===== src/rtl/sensor_scan_receiver.sv =====
// Scans a bank of sensors through one-hot active-low selects and one shared sense line, then debounces each channel into stable registered levels.
// Optional water-level plausibility check: define SENSOR_CONFLICT_CHECK_EN.
module sensor_scan_receiver #(
  parameter int CHANNELS      = 6,
  parameter int SETTLE_CYCLES = 4,
  parameter int DEBOUNCE      = 3
) (
  input  logic                clock,
  input  logic                reset,
  input  logic                sense_in,
  output logic [CHANNELS-1:0] sensor_select,
  output logic [CHANNELS-1:0] sensors,
  output logic                sensors_valid,
  output logic                sensor_changed,
  output logic                level_conflict
);

  localparam int LAST_PHASE = SETTLE_CYCLES + 1;
  localparam int PW = $clog2(LAST_PHASE + 1);
  localparam int CW = (CHANNELS > 1) ? $clog2(CHANNELS) : 1;
  localparam int DW = $clog2(DEBOUNCE + 1);

  localparam logic [PW-1:0] SAMPLE_PH = PW'(SETTLE_CYCLES);
  localparam logic [PW-1:0] LAST_PH   = PW'(LAST_PHASE);
  localparam logic [CW-1:0] LAST_CH   = CW'(CHANNELS - 1);
  localparam logic [DW-1:0] DEB_MAX   = DW'(DEBOUNCE);

  logic [PW-1:0]                phase_q, phase_d;
  logic [CW-1:0]                ch_q, ch_d;
  logic [CHANNELS-1:0]          cand_q, cand_d;
  logic [CHANNELS-1:0][DW-1:0]  cnt_q, cnt_d;
  logic [CHANNELS-1:0]          acc_q, acc_d;
  logic [CHANNELS-1:0]          sensors_q, sensors_d;
  logic                         valid_q, valid_d;
  logic                         changed_q, changed_d;
  logic                         conflict_q, conflict_d;
  logic                         accept;
  logic [CHANNELS-1:0]          next_sens;

  always_comb begin
    phase_d    = phase_q;
    ch_d       = ch_q;
    cand_d     = cand_q;
    cnt_d      = cnt_q;
    acc_d      = acc_q;
    sensors_d  = sensors_q;
    conflict_d = conflict_q;
    accept     = 1'b0;
    next_sens  = sensors_q;

    if (phase_q == LAST_PH) begin
      phase_d = '0;
      ch_d    = (ch_q == LAST_CH) ? '0 : ch_q + CW'(1);
    end else begin
      phase_d = phase_q + PW'(1);
    end

    if (phase_q == SAMPLE_PH) begin
      if (sense_in == cand_q[ch_q]) begin
        if (cnt_q[ch_q] != DEB_MAX) cnt_d[ch_q] = cnt_q[ch_q] + DW'(1);
      end else begin
        cand_d[ch_q] = sense_in;
        cnt_d[ch_q]  = DW'(1);
      end
      accept = (cnt_d[ch_q] == DEB_MAX);
    end

    if (accept) begin
      acc_d[ch_q]     = 1'b1;
      next_sens[ch_q] = cand_d[ch_q];
`ifdef SENSOR_CONFLICT_CHECK_EN
      // Water probes must read as a filled column from the bottom up.
      if (ch_q < CW'(3)) begin
        conflict_d = !(next_sens[2:0] inside {3'b000, 3'b001, 3'b011, 3'b111});
        if (conflict_d) next_sens[2:0] = sensors_q[2:0];
      end
`endif
      sensors_d = next_sens;
    end

    changed_d = (sensors_d != sensors_q);
    valid_d   = &acc_d;
  end

  always_ff @(posedge clock) begin
    if (reset) begin
      phase_q    <= '0;
      ch_q       <= '0;
      cand_q     <= '0;
      cnt_q      <= '0;
      acc_q      <= '0;
      sensors_q  <= '0;
      valid_q    <= 1'b0;
      changed_q  <= 1'b0;
      conflict_q <= 1'b0;
    end else begin
      phase_q    <= phase_d;
      ch_q       <= ch_d;
      cand_q     <= cand_d;
      cnt_q      <= cnt_d;
      acc_q      <= acc_d;
      sensors_q  <= sensors_d;
      valid_q    <= valid_d;
      changed_q  <= changed_d;
      conflict_q <= conflict_d;
    end
  end

  // Select is decoded from registered slot state; the last phase of each slot blanks.
  always_comb begin
    sensor_select = '1;
    if (!reset && phase_q <= SAMPLE_PH) sensor_select[ch_q] = 1'b0;
  end

  assign sensors        = sensors_q;
  assign sensors_valid  = valid_q;
  assign sensor_changed = changed_q;
  assign level_conflict = conflict_q;

endmodule

===== config.mk =====
export PLATFORM = ihp-sg13g2
export DESIGN_NAME = sensor_scan_receiver
export DESIGN_NICKNAME = d
export VERILOG_FILES = /design/src/rtl/sensor_scan_receiver.sv
export SDC_FILE = /design/constraint.sdc
export NUM_CORES = 1
export LEC_CHECK = 0
export ABC_AREA = 1
export ABC_CLOCK_PERIOD_IN_PS = 2200
export BUFFER_PORTS_ARGS = -buffer_cell sg13g2_buf_2
export CAP_MARGIN = 20
export CORE_MARGIN = 25
export CORE_UTILIZATION = 45
export CTS_CLUSTER_DIAMETER = 60
export DETAILED_ROUTE_END_ITERATION = 12
export GPL_TIMING_DRIVEN = 0
export PLACE_DENSITY_LB_ADDON = 0.3
export SKIP_CTS_REPAIR_TIMING = 1
export SLEW_MARGIN = 10
export SYNTH_ARGS = -nofsm -noshare
export SYNTH_HDL_FRONTEND = slang
export SYNTH_SLANG_ARGS = --single-unit

===== constraint.sdc =====
create_clock -name clock -period 2.2 [get_ports clock]
set_input_delay 0.22 -clock clock [delete_from_list [all_inputs] [get_ports clock]]
set_output_delay 0.22 -clock clock [all_outputs]
set_load 0.005 [all_outputs]

===== ihp-sg13g2_excerpts/config.mk =====
# Some lines of ihp-sg13g2/config.mk
# A value set with ?= is a default, which the design's own settings replace.
export DONT_USE_CELLS += \
sg13g2_lgcp_1 \
sg13g2_sighold \
sg13g2_slgcp_1 \
sg13g2_dfrbp_2
export IO_PLACER_V ?= Metal2
export IO_PLACER_H ?= Metal3
export MIN_ROUTING_LAYER    ?= Metal2
export MAX_ROUTING_LAYER    ?= Metal5

===== ihp-sg13g2_excerpts/tech.lef =====
# Some lines of ihp-sg13g2/lef/sg13g2_tech.lef
LAYER Metal2
  TYPE ROUTING ;
  DIRECTION VERTICAL ;
  PITCH 0.48 ;
  WIDTH 0.20 ;
END Metal2
LAYER Metal3
  TYPE ROUTING ;
  DIRECTION HORIZONTAL ;
  PITCH 0.42 ;
  WIDTH 0.20 ;
END Metal3
LAYER Metal4
  TYPE ROUTING ;
  DIRECTION VERTICAL ;
  PITCH 0.48 ;
  WIDTH 0.20 ;
END Metal4
LAYER Metal5
  TYPE ROUTING ;
  DIRECTION HORIZONTAL ;
  PITCH 0.42 ;
  WIDTH 0.20 ;
END Metal5
# Some lines of ihp-sg13g2/lef/sg13g2_stdcell.lef
SITE CoreSite
  CLASS CORE ;
  SIZE 0.48 BY 3.78 ;
END CoreSite

===== ihp-sg13g2_excerpts/setRC.tcl =====
# Some lines of ihp-sg13g2/setRC.tcl
# Resistance in kohm and capacitance in pF, per um of wire. Final timing uses extracted values instead.
set_layer_rc -layer Metal2 -resistance 2.53519E-03 -capacitance 1.69121E-04
set_layer_rc -layer Metal3 -resistance 1.54329E-03 -capacitance 1.82832E-04
set_layer_rc -layer Metal4 -resistance 6.31424E-04 -capacitance 1.66454E-04
set_layer_rc -layer Metal5 -resistance 6.84051E-04 -capacitance 8.57431E-05
set_wire_rc -signal -resistance 2.07259E-03 -capacitance 1.73072E-04
set_wire_rc -clock -resistance 2.48603E-03 -capacitance 1.44812E-04

===== ihp-sg13g2_excerpts/cells.lib =====
/* Excerpt of the cell library that the flow read, with its values unchanged. It holds, for a
   selection of cell families, the type with the most total area after synthesis (run 1). Some cells
   of the worst setup path after layout (run 1) are included. Some of that path's arcs have their
   delay table, in full. Other cells, attributes and tables are omitted. */
/* ihp-sg13g2/lib/sg13g2_stdcell_typ_1p20V_25C.lib */
library (sg13g2_stdcell_typ_1p20V_25C) {
  delay_model : table_lookup;
  capacitive_load_unit (1,pf);
  leakage_power_unit : "1pW";
  time_unit : "1ns";
  voltage_unit : "1V";
  input_threshold_pct_fall : 50;
  input_threshold_pct_rise : 50;
  nom_temperature : 25;
  nom_voltage : 1.2;
  output_threshold_pct_fall : 50;
  output_threshold_pct_rise : 50;
  slew_lower_threshold_pct_fall : 20;
  slew_lower_threshold_pct_rise : 20;
  slew_upper_threshold_pct_fall : 80;
  slew_upper_threshold_pct_rise : 80;
  operating_conditions (sg13g2_stdcell_typ_1p20V_25C) {
    process : 1;
    temperature : 25;
    voltage : 1.2;
  }
  lu_table_template (TIMING_DELAY_7x7ds1) {
    variable_1 : input_net_transition;
    variable_2 : total_output_net_capacitance;
  }
  cell (sg13g2_a21oi_1) {
    area : 9.072;
    cell_leakage_power : 114.477;
    pin (Y) {
      direction : "output";
      function : "!((A1*A2)+B1)";
      max_capacitance : 0.3;
    }
    pin (A1) {
      direction : "input";
      capacitance : 0.00301392;
    }
    pin (A2) {
      direction : "input";
      capacitance : 0.00304949;
    }
    pin (B1) {
      direction : "input";
      capacitance : 0.00287829;
    }
  }
  cell (sg13g2_dfrbpq_1) {
    area : 48.9888;
    cell_leakage_power : 510.516;
    pin (Q) {
      direction : "output";
      function : "IQ";
      max_capacitance : 0.3;
    }
    pin (CLK) {
      direction : "input";
      capacitance : 0.00276968;
    }
    pin (D) {
      direction : "input";
      capacitance : 0.00141962;
    }
    pin (RESET_B) {
      direction : "input";
      capacitance : 0.00508666;
    }
    ff (IQ,IQN) {
      clear : "RESET_B'";
      clocked_on : "CLK";
      next_state : "D";
    }
  }
  cell (sg13g2_inv_1) {
    area : 5.4432;
    cell_leakage_power : 63.0032;
    pin (Y) {
      direction : "output";
      function : "!(A)";
      max_capacitance : 0.3;
    }
    pin (A) {
      direction : "input";
      capacitance : 0.00286745;
    }
  }
  cell (sg13g2_nand2_1) {
    area : 7.2576;
    cell_leakage_power : 81.2456;
    pin (Y) {
      direction : "output";
      function : "!(A*B)";
      max_capacitance : 0.3;
    }
    pin (A) {
      direction : "input";
      capacitance : 0.00288593;
    }
    pin (B) {
      direction : "input";
      capacitance : 0.00297812;
    }
  }
  cell (sg13g2_nand2_2) {
    area : 10.8864;
    pin (Y) {
      direction : "output";
      function : "!(A*B)";
      max_capacitance : 0.6;
      timing () {
        related_pin : "A";
        timing_sense : negative_unate;
        timing_type : combinational;
        cell_fall (TIMING_DELAY_7x7ds1) {
          index_1 ("0.0186, 0.0966, 0.174, 0.3294, 0.6408, 1.263, 2.5074");
          index_2 ("0.001, 0.0468, 0.078, 0.1296, 0.216, 0.36, 0.6");
          values ( \
            "0.027759, 0.128487, 0.194985, 0.3049, 0.488909, 0.795165, 1.30555", \
            "0.0486642, 0.169885, 0.237191, 0.347275, 0.531201, 0.837848, 1.34838", \
            "0.0604594, 0.205843, 0.277278, 0.388975, 0.572965, 0.879277, 1.39052", \
            "0.0763355, 0.262417, 0.345925, 0.467489, 0.655471, 0.962134, 1.4726", \
            "0.099341, 0.346731, 0.452737, 0.598365, 0.809961, 1.12933, 1.64114", \
            "0.131764, 0.467953, 0.607116, 0.796369, 1.05556, 1.42464, 1.97195", \
            "0.178595, 0.631576, 0.82412, 1.07624, 1.41814, 1.88283, 2.53313" \
          );
        }
      }
    }
    pin (A) {
      direction : "input";
      capacitance : 0.00559162;
    }
    pin (B) {
      direction : "input";
      capacitance : 0.00571313;
    }
  }
  cell (sg13g2_nor2_1) {
    area : 7.2576;
    cell_leakage_power : 82.9235;
    pin (Y) {
      direction : "output";
      function : "!(A+B)";
      max_capacitance : 0.3;
    }
    pin (A) {
      direction : "input";
      capacitance : 0.00304068;
    }
    pin (B) {
      direction : "input";
      capacitance : 0.00291906;
    }
  }
  cell (sg13g2_nor2_2) {
    area : 10.8864;
    pin (Y) {
      direction : "output";
      function : "!(A+B)";
      max_capacitance : 0.3;
      timing () {
        related_pin : "A";
        timing_sense : negative_unate;
        timing_type : combinational;
        cell_fall (TIMING_DELAY_7x7ds1) {
          index_1 ("0.0186, 0.0966, 0.174, 0.3294, 0.6408, 1.263, 2.5074");
          index_2 ("0.001, 0.0234, 0.039, 0.0648, 0.108, 0.18, 0.3");
          values ( \
            "0.0236448, 0.0508169, 0.0683908, 0.097183, 0.145152, 0.224997, 0.357875", \
            "0.0488899, 0.091966, 0.11369, 0.145627, 0.195128, 0.275196, 0.407952", \
            "0.0630889, 0.119788, 0.147083, 0.184969, 0.24015, 0.323685, 0.457255", \
            "0.0821447, 0.160538, 0.196736, 0.246165, 0.313683, 0.409898, 0.552432", \
            "0.107761, 0.21851, 0.269656, 0.336558, 0.427792, 0.549322, 0.718819", \
            "0.140389, 0.295625, 0.369342, 0.466302, 0.592059, 0.759088, 0.979223", \
            "0.180284, 0.392225, 0.497334, 0.637543, 0.821696, 1.05597, 1.36156" \
          );
        }
      }
    }
    pin (A) {
      direction : "input";
      capacitance : 0.00580332;
    }
    pin (B) {
      direction : "input";
      capacitance : 0.00560432;
    }
  }
}

# After elaboration in Yosys (flattened, before gate mapping)
# Cells that the tools add are included.
[totals] ff_bits=38 input_bits=3 out_inout_bits=15 elab_cells=61
[op_classes] add_sub_neg=3 n_lt_le_gt_ge=3 eq_ne=7 muxes=25 n_bitwise=5 reduce_logical=5
[ops] op="$mux W12" n=3
[ops] op="$mux W6" n=5
[ops] op="$bmux W2 S3" n=2
[ops] op="$bwmux W12" n=1
[ops] op="$bwmux W6" n=2
[ops] op="$not A6 Y6" n=2
[ops] op="$or A6 B6 Y6" n=2
[ops] op="$eq A3 B3 Y1 const B" n=3
[ops] op="$add A3 B1 Y3 const B" n=2
[ops] op="$and A6 B6 Y6" n=1
[ops] op="$bmux W1 S3" n=2
[ops] op="$demux W2 S3" n=1
[ops] op="$mux W2" n=3
[ops] op="$ne A6 B6 Y1" n=1
[ops] op="$reduce_and A6 Y1" n=1
[ops] op="$lt A3 B4 Y1 const B" n=1
[ops] op="$mux W1" n=4
[ops] op="$demux W1 S3" n=1
[ops] op="$ge A3 B1 Y1 const B" n=1
[ops] op="$le A3 B3 Y1 const B" n=1
[ops] op="$mux W3" n=1
[ops] op="$add A2 B1 Y2 const B" n=1
[ops] op="$eq A2 B2 Y1 const B" n=1
[ops] op="$logic_and A1 B1 Y1" n=2
[ops] op="other kinds (4)" n=4

# Depth between registers and ports, before layout
# Gate-level depths: netlist (run 1).
[logic_depth] ltp_word=14 depth_mapped=23 mapped_depth_nobuf=22

# Least setup slack after synthesis (run 1)
# OpenSTA, ideal clock, no wires.
[synth_path] path_kind="register to register" start="register ch_q[1]" end="register changed_q, in the netlist sensor_changed" setup_ps=118 arrival_ps=1628 required_time_ps=2082 slack_ps=454 stages_incl_launch_ff=22 n_path_buf=0 period_less_slack_ps=1746 cell_sequence="dfrbpq_1 nand2_1 nor2b_2 nand2_1 nand2_2 nor2_2 nand3_1 nand3_1 nand2_1 nand2_2 a21oi_1 nand2_1 nand2_2 nand2_2 nand3_1 nor2b_2 nor2_1 nand2_1 nand2_1 nand2_1 nor2_1 nor2b_1"
[synth_via] elab_chain_len=14 word_cells_on_any_way=33 cone_classes="add/sub: 1; order compare: 2; eq/ne: 4; mux: 22; bitwise: 3; reduce/logical: 1"
[synth_rtl] item="start: declaration" line="29" source="logic [CW-1:0] ch_q, ch_d;"
[synth_rtl] item="start signal: assignment" line="98" source="ch_q <= ch_d;"
[synth_rtl] item="$lt A3 B4 Y1 (not written as such) / $ge A3 B1 Y1 (equally long branches)"
[synth_rtl] item="$logic_and A1 B1 Y1 (not written as such)"
[synth_rtl] item="$mux W2 (not written as such)" line="60, 63"
[synth_rtl] item="$demux W2 S3" line="60, 63"
[synth_rtl] item="$bwmux W12 / $not A6 Y6 (equally long branches)"
[synth_rtl] item="$mux W12 / $and A6 B6 Y6 (equally long branches)"
[synth_rtl] item="$mux W12" line="59" source="if (sense_in == cand_q[ch_q]) begin"
[synth_rtl] item="$mux W12" line="58" source="if (phase_q == SAMPLE_PH) begin"
[synth_rtl] item="$bmux W2 S3" line="65" source="accept = (cnt_d[ch_q] == DEB_MAX);"
[synth_rtl] item="$mux W2 (not written as such)" line="65"
[synth_rtl] item="$eq A2 B2 Y1" line="65"
[synth_rtl] item="$mux W1" line="58"
[synth_rtl] item="$mux W6 *"
[synth_rtl] item="$ne A6 B6 Y1 *" line="81" source="changed_d = (sensors_d != sensors_q);"
[synth_rtl] item="end signal: assignment" line="104" source="changed_q <= changed_d;"
[synth_rtl] item="end: declaration" line="35" source="logic changed_q, changed_d;"
# Every way passes the cells marked *; elsewhere a longest branch is shown, timed or not. The select of a mux whose other input is x is not followed.
# A chain may end at the register's enable or synchronous reset.

# Worst setup path in the final report (run 1)
[layout_path] start="register ch_q[2]" end="register changed_q, in the netlist sensor_changed"
# The elaborated chain is that of the path after synthesis.

# Use of the excerpt's cells after synthesis (run 1)
[synth_cells_by_type] lib_cell="dfrbpq_1" n=38 area_um2=1861.6
[synth_cells_by_type] lib_cell="nor2_1" n=48 area_um2=348.4
[synth_cells_by_type] lib_cell="nand2_1" n=47 area_um2=341.1
[synth_cells_by_type] lib_cell="a21oi_1" n=24 area_um2=217.7
[synth_cells_by_type] lib_cell="inv_1" n=31 area_um2=168.7
[synth_cells_by_type] lib_cell="nand2_2" n=15 area_um2=163.3
[synth_cells_by_type] lib_cell="nor2_2" n=10 area_um2=108.9
[synth_cells_by_type] lib_cell="types not in the excerpt (22)" n=106 area_um2=1101.2
[synth_cells_by_type] lib_cell="total" n=319 area_um2=4310.9

# Worst setup path after layout (run 1), arc by arc
# With extracted wires. A load is pins plus wire; the timer also models wire resistance, so a delay can differ from the table's value at that load.
[layout_launch] path_kind="register to register" launch_clk_at_ns=0.2221
[layout_path_arcs] lib_cell="dfrbpq_2" arc="CLK -> Q" edges="rise -> fall" wire_delay_in_ns=0.0000 input_transition_ns=0.0396 fanout=1 output_load_pF=0.0173 arc_delay_ns=0.1990
[layout_path_arcs] lib_cell="buf_16" arc="A -> X" edges="fall -> fall" wire_delay_in_ns=0.0001 input_transition_ns=0.0393 fanout=2 output_load_pF=0.0131 arc_delay_ns=0.0751
[layout_path_arcs] lib_cell="buf_8" arc="A -> X" edges="fall -> fall" wire_delay_in_ns=0.0001 input_transition_ns=0.0192 fanout=8 output_load_pF=0.0745 arc_delay_ns=0.0886
[layout_path_arcs] lib_cell="inv_8" arc="A -> Y" edges="fall -> rise" wire_delay_in_ns=0.0014 input_transition_ns=0.0422 fanout=5 output_load_pF=0.0280 arc_delay_ns=0.0316
[layout_path_arcs] lib_cell="nor2b_2" arc="B_N -> Y" edges="rise -> rise" wire_delay_in_ns=0.0002 input_transition_ns=0.0251 fanout=2 output_load_pF=0.0171 arc_delay_ns=0.1293
[layout_path_arcs] lib_cell="buf_8" arc="A -> X" edges="rise -> rise" wire_delay_in_ns=0.0003 input_transition_ns=0.0924 fanout=7 output_load_pF=0.0354 arc_delay_ns=0.1050
[layout_path_arcs] lib_cell="nand2_1" arc="A -> Y" edges="rise -> fall" wire_delay_in_ns=0.0003 input_transition_ns=0.0331 fanout=1 output_load_pF=0.0064 arc_delay_ns=0.0578
[layout_path_arcs] lib_cell="nand2_2" arc="A -> Y" edges="fall -> rise" wire_delay_in_ns=0.0001 input_transition_ns=0.0490 fanout=1 output_load_pF=0.0071 arc_delay_ns=0.0378
[layout_path_arcs] lib_cell="nor2_2" arc="A -> Y" edges="rise -> fall" wire_delay_in_ns=0.0000 input_transition_ns=0.0405 fanout=2 output_load_pF=0.0085 arc_delay_ns=0.0413
[layout_path_arcs] lib_cell="nand3_1" arc="C -> Y" edges="fall -> rise" wire_delay_in_ns=0.0001 input_transition_ns=0.0276 fanout=1 output_load_pF=0.0056 arc_delay_ns=0.0486
[layout_path_arcs] lib_cell="buf_4" arc="A -> X" edges="rise -> rise" wire_delay_in_ns=0.0001 input_transition_ns=0.0444 fanout=4 output_load_pF=0.0190 arc_delay_ns=0.0994
[layout_path_arcs] lib_cell="nand3_1" arc="C -> Y" edges="rise -> fall" wire_delay_in_ns=0.0002 input_transition_ns=0.0361 fanout=3 output_load_pF=0.0196 arc_delay_ns=0.1764
[layout_path_arcs] lib_cell="[... 3 more ...]"
[layout_path_arcs] lib_cell="nand2_1" arc="A -> Y" edges="rise -> fall" wire_delay_in_ns=0.0000 input_transition_ns=0.0586 fanout=1 output_load_pF=0.0079 arc_delay_ns=0.0735
[layout_path_arcs] lib_cell="nand2_2" arc="A -> Y" edges="fall -> rise" wire_delay_in_ns=0.0001 input_transition_ns=0.0607 fanout=1 output_load_pF=0.0112 arc_delay_ns=0.0480
[layout_path_arcs] lib_cell="nand2_2" arc="A -> Y" edges="rise -> fall" wire_delay_in_ns=0.0002 input_transition_ns=0.0390 fanout=6 output_load_pF=0.0250 arc_delay_ns=0.0886
[layout_path_arcs] lib_cell="nand3_1" arc="A -> Y" edges="fall -> rise" wire_delay_in_ns=0.0002 input_transition_ns=0.0921 fanout=1 output_load_pF=0.0044 arc_delay_ns=0.0603
[layout_path_arcs] lib_cell="buf_4" arc="A -> X" edges="rise -> rise" wire_delay_in_ns=0.0000 input_transition_ns=0.0521 fanout=4 output_load_pF=0.0258 arc_delay_ns=0.1090
[layout_path_arcs] lib_cell="nor2b_2" arc="A -> Y" edges="rise -> fall" wire_delay_in_ns=0.0003 input_transition_ns=0.0422 fanout=1 output_load_pF=0.0063 arc_delay_ns=0.0333
[layout_path_arcs] lib_cell="nor2_2" arc="B -> Y" edges="fall -> rise" wire_delay_in_ns=0.0001 input_transition_ns=0.0281 fanout=1 output_load_pF=0.0058 arc_delay_ns=0.0485
[layout_path_arcs] lib_cell="nand2_1" arc="B -> Y" edges="rise -> fall" wire_delay_in_ns=0.0001 input_transition_ns=0.0426 fanout=1 output_load_pF=0.0040 arc_delay_ns=0.0555
[layout_path_arcs] lib_cell="nand2_1" arc="A -> Y" edges="fall -> rise" wire_delay_in_ns=0.0000 input_transition_ns=0.0394 fanout=1 output_load_pF=0.0038 arc_delay_ns=0.0370
[layout_path_arcs] lib_cell="nand2_1" arc="A -> Y" edges="rise -> fall" wire_delay_in_ns=0.0000 input_transition_ns=0.0316 fanout=1 output_load_pF=0.0038 arc_delay_ns=0.0460
[layout_path_arcs] lib_cell="nor2_1" arc="B -> Y" edges="fall -> rise" wire_delay_in_ns=0.0000 input_transition_ns=0.0360 fanout=1 output_load_pF=0.0050 arc_delay_ns=0.0645
[layout_path_arcs] lib_cell="nor2b_1" arc="A -> Y" edges="rise -> fall" wire_delay_in_ns=0.0000 input_transition_ns=0.0614 fanout=1 output_load_pF=0.0045 arc_delay_ns=0.0436
[layout_path_end] arrival_ns=2.2494 required_time_ns=2.3095 slack_ns=0.0600

==> results of run 1 <==
## cells by family (layout without fill, tap and decap cells)
logic type,count (synthesis),count (layout),synth area share
AND/OR/NAND/NOR,183,183,0.368
AO/OA/AOI/OAI,53,53,0.122
buffers and inverters,43,110,0.0745
flip-flops,38,38,0.432
other,2,39,0.00337
## how the worst max path moves through the flow
stage / startpoint / cells after the start / end / slack (ns)
detailed placement: ch_q[2]$_SDFFE_PP0P_ / 20 / sensors_valid$_SDFF_PP0_ / -0.32
global placement: ch_q[1]$_SDFFE_PP0P_ / 17 / sensor_changed$_SDFF_PP0_ / -0.09
global route: ch_q[2]$_SDFFE_PP0P_ / 26 / sensor_changed$_SDFF_PP0_ / -0.07
floorplan: ch_q[1]$_SDFFE_PP0P_ / 21 / sensor_changed$_SDFF_PP0_ / 0.45
finish: ch_q[2]$_SDFFE_PP0P_ / 26 / sensor_changed$_SDFF_PP0_ / 0.06
CTS: ch_q[2]$_SDFFE_PP0P_ / 20 / sensors_valid$_SDFF_PP0_ / -0.35
## report_power, final
group,internal (mW),switching (mW)
Clock,0.152,0.155
Sequential,0.941,0.00332
Combinational,0.0228,0.0490
## final cells by class
cell class	instances	share of cell area
repair buffers	56	0.101
clock inverters	2	0.00206
flip-flops and latches	38	0.353
multi-input cells	236	0.405
tie cells	39	0.0535
plain buffers	8	0.0213
inverters	35	0.0401
clock buffers	9	0.0247
## per-layer routing
layer | up-vias | routed length (um) | global-route usage
Metal5 | - | 61 | 0
Metal4 | 7 | 700 | 0
Metal3 | 106 | 4090 | 0.0929
Metal2 | 1074 | 4250 | 0.136
Metal1 | 1238 | - | -
## worst max-delay path, delay by kind of cell (launching register included)
family | cells | cell delay, ns
AO/OA/AOI/OAI | 1 | 0.07
AND/OR/NAND/NOR | 19 | 1.26
buffers and inverters | 6 | 0.52
flip-flops | 1 | 0.20
## synthesized netlist by cell type, drive strengths merged, types with 4 or more instances
cell	n	area share
a21oi	26	0.057
a221oi	5	0.017
a22oi	4	0.010
and2	4	0.0084
buf	8	0.026
dfrbpq	38	0.43
inv	35	0.048
nand2	62	0.12
nand2b	6	0.013
nand3	22	0.046
nor2	58	0.11
nor2b	9	0.021
nor3	16	0.039
o21ai	18	0.038
## sequential cells by signal (all words and copies together), names as in the netlist
| name | cells |
|---|---|
| acc_q | 6 |
| cand_q | 6 |
| ch_q | 3 |
| cnt_q | 12 |
| phase_q | 3 |
| sensor_changed | 1 |
| sensors | 6 |
| sensors_valid | 1 |
## cells in the final DEF, fill, tap and decap left out, drive strengths merged
cell type | Yosys | routed
inv | 35 | 37
a221oi | 5 | 5
and2 | 4 | 4
nand3b | 2 | 2
dfrbpq | 38 | 38
a22oi | 4 | 4
nand4 | 2 | 2
a21oi | 26 | 26
nand3 | 22 | 22
o21ai | 18 | 18
tiehi | 1 | 38
nor4 | 2 | 2
nand2b | 6 | 6
nor2b | 9 | 9
tielo | 1 | 1
nor3 | 16 | 16
nand2 | 62 | 62
nor2 | 58 | 58
buf | 8 | 73
==> Implementation_results.wiki, run 1 <==
{| class="wikitable"
! Metric !! Value
|-
| Placement-stage cell area || between 4000 and 5000 um2
|-
| Stage delay of the slowest cell on the critical path || about 0.2 ns
|-
| Final Slew Violations || 0
|-
| Area taken by multi-input logic gates || around 2100 um2
|-
| Synth warn || 1
|-
| Final total power || approximately 1.3 mW
|-
| Starting utilization of the core area || 0.470
|-
| Reg2Reg Depth || 26
|-
| Bufs on Longest Clock Path || 2
|-
| Post-synthesis instance area || about 4300 um2
|-
| Synthesized instance count || approximately 320
|-
| Yosys cell types || 29
|-
| Sum of routed wire length over all layers || just over 9 mm
|-
| Area Growth Syn to Fin || 22.8%
|-
| Highest Clock Rate || 467 MHz
|-
| DRC violations left || 0
|-
| Total via count after detailed routing || roughly 2400
|-
| Type of the setup path with the least slack || flip-flop to flip-flop
|-
| N_taps || 0
|-
| Worst ir drop on vdd || between 0.002 and 0.0025 V
|-
| Number of placed instances, taps included || 381
|-
| Number of top-level design ports || 18
|-
| Sequential Area || 1870 um2
|-
| Number of non-filler instances in the completed layout || approximately 420
|-
| Arrival time of the worst setup path || ~2.3 ns
|-
| Placer congestion estimate || between 0.4 and 0.5
|-
| Worst clock skew on the final layout || roughly 0.006 ns
|-
| Die footprint || 21900 um2
|-
| Hold Crit Class || input pin to flip-flop
|-
| Launching element type of the critical path || flip-flop
|-
| Number of setup violations in the final report || 0
|-
| Final cell area excluding filler cells || 5290 um2
|-
| WP data required || approximately 2.3 ns
|-
| Crit path time final || between 2 and 2.5 ns
|-
| Via density || 5.73
|-
| Worst hold endpoint || acc_q[5]$_SDFF_PP0_
|-
| Vertical die dimension || approximately 150 um
|-
| Number of diodes added for antenna fixing || 0
|-
| Drt initial violations || 230
|-
| Deepest level of the CTS H-tree || 3
|-
| Number of max-fanout violations in the final report || 0
|-
| RSZ-0062 raised after global routing || true
|-
| Proportion of layout cells with a drive suffix above 1 || 0.196
|-
| Worst reg2reg startpoint || ch_q[2]$_SDFFE_PP0P_
|-
| Initial antenna violation count || 0
|-
| Root buffer selected by CTS || sg13g2_buf_4
|-
| Setup slack after layout || roughly 0.06 ns
|-
| Average instance area after synthesis || between 10 and 15 um2
|-
| Clock slew at reported path FFs || approximately 0.04 ns
|-
| Transition time of the tightest slew-check pin || around 0.42 ns
|-
| Total clock buffers created by CTS || 9
|-
| Largest net degree at the start of global routing || 9
|-
| Number of detailed-routing iterations run before antenna repair || 6
|-
| Leak pwr || 264 nW
|-
| Port buffer count || 16
|-
| Grt total ovfl || 0
|-
| Register-to-register setup slack || 0.06 ns
|-
| Leading register cell type out of synthesis || sg13g2_dfrbpq_1
|-
| Placed wire-length estimate || approximately 6.8 mm
|-
| Fillcell total || ~520
|-
| Result of the run || finished clean
|-
| Crit Reg-Reg Endpoint || sensor_changed$_SDFF_PP0_
|-
| Worst path slowest cell || sg13g2_dfrbpq_2
|-
| First-pass GRT wire length || ~14 mm
|-
| Crit-path most repeated cell || sg13g2_nand2_1
|-
| Final #Nets || between 400 and 500
|-
| Number of nets still failing antenna checks after routing || 0
|-
| Highest net fanout along the worst path || 8
|-
| Min Hold Slack || between 0.1 and 0.15 ns
|-
| Register bit count reported by yosys || 38
|-
| Clock tree from TritonCTS || built
|-
| Skew-Pair Late Insertion Delay || 0.23 ns
|-
| Vias in the first global route || ~2300
|-
| Post-Route Setup TNS || 0 ns
|-
| Type of destination of the critical path || flip-flop
|-
| Routed wirelength normalized by instance count || around 22 um
|-
| Area of the core region || 9160 um2
|-
| Number of failing hold endpoints at the final stage || 0
|-
| Overall die width || 148 um
|-
| Clock sink count || 38
|-
| Final worst-path cycle share || 0.973
|-
| Cell Pwr Density || between 200 and 300 nW/um2
|-
| Overall routing resource usage || 0.0561
|-
| Setup Slack @ Placement || -0.324 ns
|-
| Sequential element share of the synthesized area || 0.432
|-
| Number of maximum-capacitance constraint violations || 0
|-
| Utilization after layout || 0.578
|-
| Count of standard-cell rows || 25
|-
| Count of cells along the worst hold path || 2
|-
| Worst max-slew margin expressed relative to the limit || 0.833
|-
| Hold_sp || reset
|}
No activity file was read; power rests on OpenSTA's default activity.
==> run 2: changes to the inputs <==
--- a/config.mk
+++ b/config.mk
@@ -9,12 +9,14 @@
 export ABC_CLOCK_PERIOD_IN_PS = 2200
 export BUFFER_PORTS_ARGS = -buffer_cell sg13g2_buf_2
 export CAP_MARGIN = 20
+export CELL_PAD_IN_SITES_DETAIL_PLACEMENT = 0
+export CELL_PAD_IN_SITES_GLOBAL_PLACEMENT = 1
 export CORE_MARGIN = 25
 export CORE_UTILIZATION = 45
 export CTS_CLUSTER_DIAMETER = 60
 export DETAILED_ROUTE_END_ITERATION = 12
 export GPL_TIMING_DRIVEN = 0
-export PLACE_DENSITY_LB_ADDON = 0.3
+export PLACE_DENSITY_LB_ADDON = 0.1
 export SKIP_CTS_REPAIR_TIMING = 1
 export SLEW_MARGIN = 10
 export SYNTH_ARGS = -nofsm -noshare
==> run 2 against run 1 <==
Core utilization rose by 0.83 points. Sequential share of layout area is 0.50 points lower. Design area grew 1.4%. Largest power group unchanged. Die area did not move. Critical path type unchanged. Via count fell by 4.2%. Maximum frequency is 1.6% higher. Largest cell class unchanged.
==> Implementation_results.wiki, run 2 (synthesis gave the netlist of run 1 again) <==
{| class="wikitable"
! Metric !! Value
|-
| Result of the run || finished clean
|-
| Reg2Reg Depth || 27
|-
| Port buffer count || 16
|-
| Hold_sp || reset
|-
| Skew-Pair Late Insertion Delay || ~0.23 ns
|-
| Number of failing hold endpoints at the final stage || 0
|-
| Transition time of the tightest slew-check pin || 0.373 ns
|-
| Count of standard-cell rows || 25
|-
| Clock tree from TritonCTS || built
|-
| Worst hold endpoint || acc_q[5]$_SDFF_PP0_
|-
| Leading cell type in the layout, fill and taps excluded || sg13g2_nor2_1
|-
| Post-Route Setup TNS || 0 ns
|-
| Routed wirelength normalized by instance count || between 20 and 25 um
|-
| Root buffer selected by CTS || sg13g2_buf_4
|-
| Largest reg by FF count || cnt_q
|-
| WP data required || about 2.3 ns
|-
| Largest register FFs || 12
|-
| Proportion of layout cells with a drive suffix above 1 || 0.205
|-
| N_taps || 0
|-
| Type of the setup path with the least slack || flip-flop to flip-flop
|-
| Placed wire-length estimate || 7.05 mm
|-
| Total clock buffers created by CTS || 9
|-
| Vertical die dimension || between 100 and 150 um
|-
| Initial antenna violation count || 0
|-
| Placer congestion estimate || ~0.47
|-
| Number of diodes added for antenna fixing || 0
|-
| Final worst-path cycle share || 0.957
|-
| Worst path slowest cell || sg13g2_dfrbpq_2
|-
| Number of nets still failing antenna checks after routing || 0
|-
| Fillcell total || approximately 540
|-
| Number of max-fanout violations in the final report || 0
|-
| Final #Nets || between 400 and 500
|-
| Hold Crit Class || input pin to flip-flop
|-
| Leak pwr || around 260 nW
|-
| Number of maximum-capacitance constraint violations || 0
|-
| Number of top-level design ports || 18
|-
| Launching element type of the critical path || flip-flop
|-
| Clock slew at reported path FFs || 0.05 ns
|-
| Number of detailed-routing iterations run before antenna repair || 4
|-
| Most frequent cells in the layout || 45 x sg13g2_nor2_1, 43 x sg13g2_nand2_1, 41 x sg13g2_buf_1
|-
| Overall die width || ~150 um
|-
| Starting utilization of the core area || 0.470
|-
| Area of the core region || about 9200 um2
|-
| Arrival time of the worst setup path || roughly 2.2 ns
|-
| Count of cells along the worst hold path || 2
|-
| Crit Reg-Reg Endpoint || sensor_changed$_SDFF_PP0_
|-
| Largest net degree at the start of global routing || 9
|-
| Total via count after detailed routing || between 2000 and 2500
|-
| Area Growth Syn to Fin || 24.5%
|-
| Worst ir drop on vdd || about 0.0027 V
|-
| Highest Clock Rate || about 470 MHz
|-
| Overall routing resource usage || 0.0585
|-
| Via density || roughly 5.4
|-
| Worst reg2reg startpoint || ch_q[2]$_SDFFE_PP0P_
|-
| Highest net fanout along the worst path || 8
|-
| Grt total ovfl || 0
|-
| Deepest level of the CTS H-tree || 3
|-
| Final Slew Violations || 0
|-
| First-pass GRT wire length || ~14 mm
|-
| Number of setup violations in the final report || 0
|-
| Number of placed instances, taps included || roughly 380
|-
| Crit path time final || roughly 2.1 ns
|-
| Worst max-slew margin expressed relative to the limit || 0.851
|-
| Sum of routed wire length over all layers || ~9.3 mm
|-
| Drt initial violations || between 100 and 150
|-
| Sequential Area || about 1900 um2
|-
| DRC violations left || 0
|-
| Area taken by multi-input logic gates || roughly 2200 um2
|-
| Clock sink count || 38
|-
| Stage delay of the slowest cell on the critical path || 0.20 ns
|-
| Die footprint || 21900 um2
|-
| Bufs on Longest Clock Path || 2
|-
| Number of non-filler instances in the completed layout || 430
|-
| Register-to-register setup slack || between 0.09 and 0.1 ns
|-
| Cell Pwr Density || around 250 nW/um2
|-
| Type of destination of the critical path || flip-flop
|-
| Vias in the first global route || around 2200
|-
| CP startpoint || ch_q[2]$_SDFFE_PP0P_
|-
| Worst clock skew on the final layout || between 0.006 and 0.007 ns
|}
run 2: per-stage QoR:
stage / cell area (um2) / utilization / hold WS (ns) / setup WS (ns) / power (mW)
global route: 5370 / 0.586 / 0.124 / -0.0662 / 1.38
detailed placement: 4790 / 0.523 / 0.295 / -0.303 / 1.02
floorplan: 4580 / - / 0.266 / 0.454 / 0.996
CTS: 4930 / 0.538 / 0.129 / -0.337 / 1.33
finish: 5370 / 0.586 / 0.144 / 0.0947 / 1.34
global placement: 4720 / 0.516 / 0.284 / -0.175 / 1.01
run 2: layer usage:
| layer | routed length, um | global-route usage |
|---|---|---|
| Metal2 | 4720 | 0.138 |
| Metal5 | 0 | 0 |
| Metal3 | 4260 | 0.0974 |
| Metal4 | 339 | 0.00338 |
run 2: cell type report:
type                       count  share of cell area
multi-input combinational    236               0.400
sequential                    38               0.348
timing repair buffer          63               0.111
tie                           39              0.0527
inverter                      35              0.0402
clock buffer                   9              0.0243
buffer                         8              0.0213
clock inverter                 2             0.00203
run 2: critical path, delay by kind of cell (launching register included):
kind	cells	cell delay [ns]
flip-flops	1	0.20
buffers and inverters	7	0.63
AND/OR/NAND/NOR	19	1.11
AO/OA/AOI/OAI	1	0.07
run 2: worst max path at each step:
stage | to | slack, ns | depth (start not counted)
floorplan | sensor_changed$_SDFF_PP0_ | 0.45 | 21
global placement | sensor_changed$_SDFF_PP0_ | -0.18 | 17
detailed placement | sensor_changed$_SDFF_PP0_ | -0.30 | 20
CTS | sensor_changed$_SDFF_PP0_ | -0.34 | 20
global route | sensor_changed$_SDFF_PP0_ | -0.07 | 27
finish | sensor_changed$_SDFF_PP0_ | 0.09 | 27
run 2: power by group:
part | internal, mW | switching (mW)
clock network | 0.153 | 0.166
logic | 0.0225 | 0.0499
registers | 0.940 | 0.00327
total | 1.12 | 0.219
==> run 3: changes to the inputs <==
--- a/config.mk
+++ b/config.mk
@@ -16,7 +16,7 @@
 export CTS_CLUSTER_DIAMETER = 60
 export DETAILED_ROUTE_END_ITERATION = 12
 export GPL_TIMING_DRIVEN = 0
-export PLACE_DENSITY_LB_ADDON = 0.1
+export PLACE_DENSITY = 0.82
 export SKIP_CTS_REPAIR_TIMING = 1
 export SLEW_MARGIN = 10
 export SYNTH_ARGS = -nofsm -noshare
==> run 3 against run 2 <==
Non-clock buffer count increased by 1. Wire length increased by 1.7%. Sequential power about the same. Critical path depth unchanged. Final cell count increased by 0.23%.
==> Implementation_results.wiki, run 3 (synthesis gave the netlist of run 1 again) <==
{| class="wikitable"
! Metric !! Value
|-
| Worst ir drop on vdd || 0.00261 V
|-
| Arrival time of the worst setup path || 2.24 ns
|-
| Vias in the first global route || ~2200
|-
| Largest register FFs || 12
|-
| Port buffer count || 16
|-
| Area of the core region || a little over 9000 um2
|-
| Worst hold endpoint || acc_q[5]$_SDFF_PP0_
|-
| Utilization after layout || 0.588
|-
| Leak pwr || between 200 and 300 nW
|-
| DRC violations left || 0
|-
| Sum of routed wire length over all layers || approximately 9.5 mm
|-
| Fillcell total || about 540
|-
| Global routing usage on Metal3 || 0.101
|-
| Cell Pwr Density || 249 nW/um2
|-
| Crit-path most repeated cell || sg13g2_nand2_1
|-
| Count of standard-cell rows || 25
|-
| Via density || between 5 and 6
|-
| Placed wire-length estimate || around 6.9 mm
|-
| Final Slew Violations || 0
|-
| Result of the run || finished clean
|-
| Register-to-register setup slack || between 0.07 and 0.08 ns
|-
| Largest net degree at the start of global routing || 9
|-
| Stage delay of the slowest cell on the critical path || 0.20 ns
|-
| Post-Route Setup TNS || 0 ns
|-
| Number of nets still failing antenna checks after routing || 0
|-
| Number of detailed-routing iterations run before antenna repair || 4
|-
| Die footprint || around 22000 um2
|-
| Total via count after detailed routing || roughly 2400
|-
| RSZ-0062 raised after global routing || true
|-
| Vertical die dimension || approximately 150 um
|-
| Initial antenna violation count || 0
|-
| Bufs on Longest Clock Path || 2
|-
| Worst reg2reg startpoint || ch_q[2]$_SDFFE_PP0P_
|-
| N_taps || 0
|-
| Overall die width || ~150 um
|-
| Type of the setup path with the least slack || flip-flop to flip-flop
|-
| Number of failing hold endpoints at the final stage || 0
|-
| Placer congestion estimate || ~0.48
|-
| Highest Clock Rate || around 470 MHz
|-
| Final total power || about 1.3 mW
|-
| Skew-Pair Late Insertion Delay || 0.23 ns
|-
| Global routing Metal2 resource utilization || 0.139
|-
| Root buffer selected by CTS || sg13g2_buf_4
|-
| Crit path time final || ~2.1 ns
|-
| Drt initial violations || 174
|-
| Number of non-filler instances in the completed layout || 431
|-
| Global-route Metal4 utilization || 0
|-
| Grt total ovfl || 0
|-
| Starting utilization of the core area || 0.470
|-
| Deepest level of the CTS H-tree || 3
|-
| Launching element type of the critical path || flip-flop
|-
| Number of max-fanout violations in the final report || 0
|-
| Overall routing resource usage || 0.0590
|-
| Final worst-path cycle share || 0.967
|-
| Worst path slowest cell || sg13g2_dfrbpq_2
|-
| Number of placed instances, taps included || about 380
|-
| Final #Nets || ~430
|-
| Clock tree from TritonCTS || built
|-
| Clock slew at reported path FFs || 0.04 ns
|-
| Total clock buffers created by CTS || 9
|-
| Transition time of the tightest slew-check pin || 0.339 ns
|-
| Hold Crit Class || input pin to flip-flop
|-
| Count of cells along the worst hold path || 2
|-
| Number of setup violations in the final report || 0
|-
| Type of destination of the critical path || flip-flop
|-
| Proportion of layout cells with a drive suffix above 1 || 0.213
|-
| Highest net fanout along the worst path || 8
|-
| Reg2Reg Depth || 27
|-
| Leading cell type in the layout, fill and taps excluded || sg13g2_nand2_1
|-
| First-pass GRT wire length || roughly 14 mm
|-
| Hold_sp || reset
|-
| Worst clock skew on the final layout || 0.00887 ns
|-
| Crit Reg-Reg Endpoint || sensor_changed$_SDFF_PP0_
|-
| WP data required || 2.31 ns
|-
| Largest reg by FF count || cnt_q
|-
| Number of diodes added for antenna fixing || 0
|-
| Number of maximum-capacitance constraint violations || 0
|-
| Area Growth Syn to Fin || 25.0%
|-
| Global-route layer with the greatest usage || Metal2
|-
| Number of top-level design ports || 18
|-
| Most frequent cells in the layout || 44 x sg13g2_nand2_1, 43 x sg13g2_nor2_1, 41 x sg13g2_buf_1
|-
| Clock sink count || 38
|-
| Routed wirelength normalized by instance count || 22.0 um
|-
| Worst max-slew margin expressed relative to the limit || 0.865
|}
-- run 3: changes by cell type in the layout (fill, tap and decap cells not counted), sizes merged --
cell / before / now
buf: 80 / 81
-- run 3: worst max path at each step --
stage                                     from                        end  slack, ns  cells after the start
after floorplan           ch_q[1]$_SDFFE_PP0P_  sensor_changed$_SDFF_PP0_       0.45                     21
after global routing      ch_q[2]$_SDFFE_PP0P_  sensor_changed$_SDFF_PP0_      -0.07                     27
after global placement    ch_q[1]$_SDFFE_PP0P_  sensor_changed$_SDFF_PP0_      -0.14                     17
after detailed placement  ch_q[2]$_SDFFE_PP0P_  sensor_changed$_SDFF_PP0_      -0.35                     20
final                     ch_q[2]$_SDFFE_PP0P_  sensor_changed$_SDFF_PP0_       0.07                     27
after CTS                 ch_q[2]$_SDFFE_PP0P_  sensor_changed$_SDFF_PP0_      -0.37                     20
-- run 3: final cells by class --
type	count	area [um2]	share of cell area
multi-input cells	236	2170	0.403
flip-flops and latches	38	1870	0.346
repair buffers	64	602	0.112
tie cells	39	283	0.0525
inverters	35	212	0.0394
clock buffers	9	131	0.0242
plain buffers	8	112	0.0209
clock inverters	2	10.9	0.00202
-- run 3: worst max-delay path, delay by kind of cell (launching register included) --
family                 cells  cell delay [ns]
AO/OA/AOI/OAI              1             0.07
buffers and inverters      7             0.63
AND/OR/NAND/NOR           19             1.14
flip-flops                 1             0.20
-- run 3: stage by stage --
stage               instance area, um2  hold WS (ns)  setup slack [ns]
floorplan                         4580         0.266             0.454
global placement                  4720         0.285            -0.141
CTS                               4930         0.124            -0.367
detailed placement                4790         0.290            -0.345
global route                      5390         0.115           -0.0695
finish                            5390         0.134            0.0736
-- run 3: report_power, final --
part	internal [mW]	switching [mW]	total, mW
combinational	0.0222	0.0501	0.0723
sequential	0.940	0.00339	0.944
clock	0.153	0.171	0.324
-- run 3: routing by layer --
metal	vias to the layer above	routed length, um
Metal1	1260	-
Metal2	1085	4790
Metal3	66	4290
Metal4	0	389
Metal5	-	0
